`src/rtl/inst_fetch_unit.sv`:
```
// Instruction fetch: BRAM address generation, in-flight read
// tracking, output FIFO and PC redirect handling.
module inst_fetch_unit #(
  parameter int          ADDR_W    = 14,
  parameter int          MEM_LAT   = 2,
  parameter int          BUF_DEPTH = 4,
  parameter logic [31:0] RESET_PC  = 32'h0000_0000
) (
  input  logic              clk,
  input  logic              rstn,
  input  logic              redirect,
  input  logic [31:0]       redirect_pc,
  input  logic              stall,
  output logic              mem_en,
  output logic [ADDR_W-1:0] mem_addr,
  input  logic [31:0]       mem_rdata,
  output logic [31:0]       inst,
  output logic [31:0]       inst_pc,
  output logic              inst_valid,
  output logic              misaligned
);

  localparam int PW = $clog2(BUF_DEPTH);
  localparam int CW = PW + 2;

  typedef enum logic [1:0] {
    S_IDLE,
    S_RUN,
    S_ERR
  } state_t;

  state_t      r_state;
  state_t      w_next;
  logic [31:0] r_fpc;

  logic [MEM_LAT-1:0] r_fl_v;
  logic [31:0]        r_fl_pc [MEM_LAT];

  logic [31:0] r_fifo_d  [BUF_DEPTH];
  logic [31:0] r_fifo_pc [BUF_DEPTH];
  logic [PW:0] r_wptr;
  logic [PW:0] r_rptr;

  logic          w_mis;
  logic          w_flush;
  logic          w_push;
  logic          w_pop;
  logic          w_empty;
  logic          w_full;
  logic [PW:0]   w_fcnt;
  logic [CW-1:0] w_infl;
  logic          w_credit;

  assign w_mis   = (redirect_pc[1:0] != 2'b00);
  assign w_fcnt  = r_wptr - r_rptr;
  assign w_empty = (w_fcnt == '0);
  assign w_full  = (w_fcnt == (PW+1)'(BUF_DEPTH));

  // Count reads still travelling through the BRAM pipeline
  always_comb begin
    w_infl = '0;
    for (int i = 0; i < MEM_LAT; i++)
      w_infl = w_infl + CW'(r_fl_v[i]);
  end

  assign w_credit = (w_infl + CW'(w_fcnt)) < CW'(BUF_DEPTH);

  // State register
  always_ff @(posedge clk or negedge rstn) begin
    if (!rstn) r_state <= S_IDLE;
    else       r_state <= w_next;
  end

  // Next-state logic; a redirect's alignment picks RUN or ERR
  always_comb begin
    w_next = r_state;
    unique case (r_state)
      S_IDLE: begin
        if (redirect && w_mis) w_next = S_ERR;
        else                   w_next = S_RUN;
      end
      S_RUN: begin
        if (redirect && w_mis) w_next = S_ERR;
      end
      S_ERR: begin
        if (redirect && !w_mis) w_next = S_RUN;
      end
      default: w_next = S_IDLE;
    endcase
  end

  // Outputs: issue only in RUN, with credit, and never on a redirect
  always_comb begin
    mem_en     = 1'b0;
    misaligned = 1'b0;
    unique case (r_state)
      S_RUN:   mem_en     = w_credit && !redirect;
      S_ERR:   misaligned = 1'b1;
      default: mem_en     = 1'b0;
    endcase
  end

  assign mem_addr = mem_en ? r_fpc[ADDR_W+1:2] : '0;

  assign w_flush = redirect || (r_state == S_ERR);
  assign w_push  = r_fl_v[MEM_LAT-1] && !w_flush;
  assign w_pop   = !w_empty && !stall && !w_flush;

  // Fetch PC: redirect target wins over sequential advance
  always_ff @(posedge clk or negedge rstn) begin
    if (!rstn)         r_fpc <= RESET_PC;
    else if (redirect) r_fpc <= redirect_pc;
    else if (mem_en)   r_fpc <= r_fpc + 32'd4;
  end

  // In-flight shift register, aligned with the BRAM latency
  always_ff @(posedge clk or negedge rstn) begin
    if (!rstn) begin
      r_fl_v <= '0;
      for (int i = 0; i < MEM_LAT; i++)
        r_fl_pc[i] <= '0;
    end else begin
      r_fl_v[0]  <= mem_en && !w_flush;
      r_fl_pc[0] <= r_fpc;
      for (int i = 1; i < MEM_LAT; i++) begin
        r_fl_v[i]  <= r_fl_v[i-1] && !w_flush;
        r_fl_pc[i] <= r_fl_pc[i-1];
      end
    end
  end

  // Output FIFO pointers; a flush empties it outright
  always_ff @(posedge clk or negedge rstn) begin
    if (!rstn) begin
      r_wptr <= '0;
      r_rptr <= '0;
    end else if (w_flush) begin
      r_wptr <= '0;
      r_rptr <= '0;
    end else begin
      if (w_push) r_wptr <= r_wptr + 1'b1;
      if (w_pop)  r_rptr <= r_rptr + 1'b1;
    end
  end

  // Output FIFO storage: returned word paired with its PC
  always_ff @(posedge clk or negedge rstn) begin
    if (!rstn) begin
      for (int i = 0; i < BUF_DEPTH; i++) begin
        r_fifo_d[i]  <= '0;
        r_fifo_pc[i] <= '0;
      end
    end else if (w_push) begin
      r_fifo_d[r_wptr[PW-1:0]]  <= mem_rdata;
      r_fifo_pc[r_wptr[PW-1:0]] <= r_fl_pc[MEM_LAT-1];
    end
  end

  assign inst_valid = !w_empty;
  assign inst       = w_empty ? '0 : r_fifo_d[r_rptr[PW-1:0]];
  assign inst_pc    = w_empty ? '0 : r_fifo_pc[r_rptr[PW-1:0]];

  a_no_overflow: assert property (
    @(posedge clk) disable iff (!rstn) !(w_push && w_full)
  );

endmodule

```
`config.mk`:
```
export PLATFORM = ihp-sg13g2
export DESIGN_NAME = inst_fetch_unit
export DESIGN_NICKNAME = d
export VERILOG_FILES = /design/src/rtl/inst_fetch_unit.sv
export SDC_FILE = /design/constraint.sdc
export NUM_CORES = 1
export LEC_CHECK = 0
export BUFFER_PORTS_ARGS = -buffer_cell sg13g2_buf_2
export CAP_MARGIN = 20
export CORE_AREA = 18 18 400 327
export CTS_CLUSTER_SIZE = 7
export DETAILED_ROUTE_END_ITERATION = 7
export DIE_AREA = 0 0 418 345
export GPL_ROUTABILITY_DRIVEN = 0
export PLACE_DENSITY = 0.36
export SKIP_CTS_REPAIR_TIMING = 1
export SLEW_MARGIN = 10
export SYNTH_ARGS = -nofsm -noshare
export SYNTH_HDL_FRONTEND = slang
export SYNTH_SLANG_ARGS = --single-unit
```
`constraint.sdc`:
```
create_clock -name clk -period 3.42 [get_ports clk]
set_input_delay 0.342 -clock clk [delete_from_list [all_inputs] [get_ports clk]]
set_output_delay 0.342 -clock clk [all_outputs]
set_load 0.05 [all_outputs]
```
==> impl_metrics.ini <==
[cts]
htreeDepth = 3
clock_latency_ps = 290
cts_sinks = 362
clock-root-buffer = buf_16
path_clk_slew_ps = 20
clock_tree.buffer_depth = 3
cts_buffers = 61
cts_tree = done

[power]
power_density_nw_per_um2 = 364.1
vdd_drop_max_uv = 5389
leakagePower_nw = 5437

[global_route]
grt_max_degree = 9
overflow = 0
grt_pass1_wl_um = 87370
antenna_found_initial = 0
grt_usage_pct = 5.334
grt_pass1_vias = 10820

[worst_hold_path]
min_to = r_fl_pc[15]$_DFF_PN0_
hold_class = register to register
hp-start = r_fl_pc[47]$_DFF_PN0_
hold_depth = 0

[setup_path]
critPathMaxStageDelay_ps = 520
r2r_start = r_state[0]$_DFFE_PN0P_
critPathArrivalTime_ps = 2460
worstSetupEndpointType = primary output
cpMaxStageDelayCell = nor2_1
cp_max_fo = 8
path_cells = buf_1, nand2b_1, o21ai_1, a22oi_1, nor2_1, buf_2, buf_1, nor2b_1, buf_2
critical_path_buf_inv_count = 4
path_class = register to primary output
startpoint_type = register
r2r-end = r_fifo_pc[72]$_DFFE_PN0P_
required_ps = 3080
path_delay_family = buffers and inverters
rrSetupSlack_ps = 1110
worstRegToRegCells = 8

[logic_synthesis]
synth_top_area_share_pct = 61.31
synthTopCellsByArea = dfrbpq_1 61%, mux2_1 18%, mux4_1 8.4%
syn-instance-count = 1101
synth_area_leader_cell = dfrbpq_1
netlist_area_um2 = 28930
synthTopCellsByCount = 362 x dfrbpq_1, 283 x mux2_1, 70 x nor2b_1
synthDistinctLibCells = 30
synth-seq-area-share_pct = 61.31
yosys.cell_count.top_type = dfrbpq_1
ys_ff_latch = 362
synth_ff_type = dfrbpq_1
ys_warn_count = 1
synth.avg_cell_area_um2 = 26.27
syn-num-nets = 1169

[flow_run]
cap_viol_max_count = 0

[layout]
fin_nets = 1458
regArea_um2 = 17730
fillCellCount = 7484
drive_gt1_share_pct = 16.80
multi_input_area_um2 = 10160
diodes = 0
syn_to_final_growth_pct = 16.08

[timing]
slew_headroom_pct = 60.81
worstMarginPinSlew_ps = 982.7
min_period_ps = 2806
tns_ps = 0
drv_slew = 0
drv_fanout = 0
rsz0062_at_grt = no
hold_viol_final = 0
clock.fmax_mhz = 356.4
period_share_pct = 82.05
setup_ws_ps = 613.8
final.setup_skew_ps = 6.306
setup_violations = 0

[drt]
wl_metal4_um = 297
drt-initial-drc-count = 295
detail-route-antenna-nets = 0
viasPerCell = 6.707
totalWireLength_um = 59080
wl_per_cell_um = 42.41
vias = 9343
wl_metal2_um = 31650
dr_wl_metal3_um = 27140
drc = 0
firstDrtPassIters = 4

[floorplan]
die_x_um = 418
initial_core_util_pct = 24.76
die_area_um2 = 144200
die_h_um = 345
tap-cell-count = 0
io_pins = 149
fp-row-count = 81
core-area_um2 = 116800

[placed_design]
dp_slack_ps = 830.2
hpwl_um = 43670
port_buffers = 148

[outcome]
status = finished, final reports clean
-- per-stage QoR --
stage | cells | hold slack, ps | utilization, % | power (mW) | cell area [um2]
2_1_floorplan | 1101 | 183.6 | - | 7.717 | 28930
3_3_place_gp | 1327 | 185.1 | 26.21 | 8.202 | 30620
3_5_place_dp | 1327 | 184.2 | 26.21 | 8.180 | 30620
4_1_cts | 1393 | 182.7 | 28.74 | 12.34 | 33580
5_1_grt | 1393 | 184.1 | 28.74 | 12.62 | 33580
6_report | 1393 | 188.5 | 28.74 | 12.23 | 33580
-- cells in the final DEF, fill, tap and decap left out, drive strengths merged --
| cell type | count |
|---|---|
| mux2 | 283 |
| xor2 | 3 |
| nand3 | 12 |
| buf | 369 |
| nor3 | 13 |
| dfrbpq | 362 |
| a21oi | 5 |
| a22oi | 30 |
| o21ai | 36 |
| and4 | 3 |
| or2 | 3 |
| and2 | 15 |
| nand2 | 18 |
| inv | 39 |
| nor4 | 6 |
| nor2b | 70 |
| xnor2 | 6 |
| and3 | 3 |
| or3 | 4 |
| nand3b | 1 |
| nand2b | 3 |
| nand4 | 4 |
| nor2 | 41 |
| mux4 | 64 |
-- metal layers --
layer	up-vias	GRT usage, %	share of wire [%]
Metal5	-	0	0
Metal4	0	0	0.50
Metal3	23	9.096	46
Metal2	4428	12.60	54
Metal1	4892	-	-
-- cell type report --
class	instances	area share, %
clock inverter	1	0.02161
sequential	362	52.81
timing repair buffer	304	7.478
inverter	38	0.6538
clock buffer	65	8.780
multi-input combinational	623	30.25
-- power by group --
group	switching (mW)	total, mW	internal [mW]
Clock	1.36	4.12	2.76
Sequential	0.209	6.63	6.42
Combinational	0.647	1.48	0.829
-- worst max path at each step --
| stage | startpoint | to | slack (ps) | depth (start not counted) |
|---|---|---|---|---|
| 6_report | r_rptr[0]$_DFFE_PN0P_ | inst_pc[8] | 610 | 9 |
| 5_1_grt | r_rptr[0]$_DFFE_PN0P_ | inst[6] | 250 | 9 |
| 2_1_floorplan | redirect | mem_addr[10] | 1630 | 8 |
| 4_1_cts | r_rptr[0]$_DFFE_PN0P_ | inst_pc[1] | 450 | 9 |
| 3_3_place_gp | r_rptr[0]$_DFFE_PN0P_ | inst[6] | 820 | 9 |
| 3_5_place_dp | r_rptr[0]$_DFFE_PN0P_ | inst_pc[1] | 830 | 9 |
-- flip-flops by register name (all words and copies together) (netlist names) --
name and cells:
r_state 2, r_fifo_pc 128, r_fifo_d 128, r_fl_pc 64
r_fl_v 2, r_wptr 3, r_rptr 3, r_fpc 32
-- cell families (layout without fill, tap and decap cells) --
kind of cell	after synthesis	count (layout)	share of synthesized area (%)
flops	362	362	61.31
mux	347	347	26.18
simple gates	196	196	6.072
buf+inv	116	408	3.575
compound gates	71	71	2.411
xor+xnor	9	9	0.4516
No activity file was read; power rests on OpenSTA's default activity.
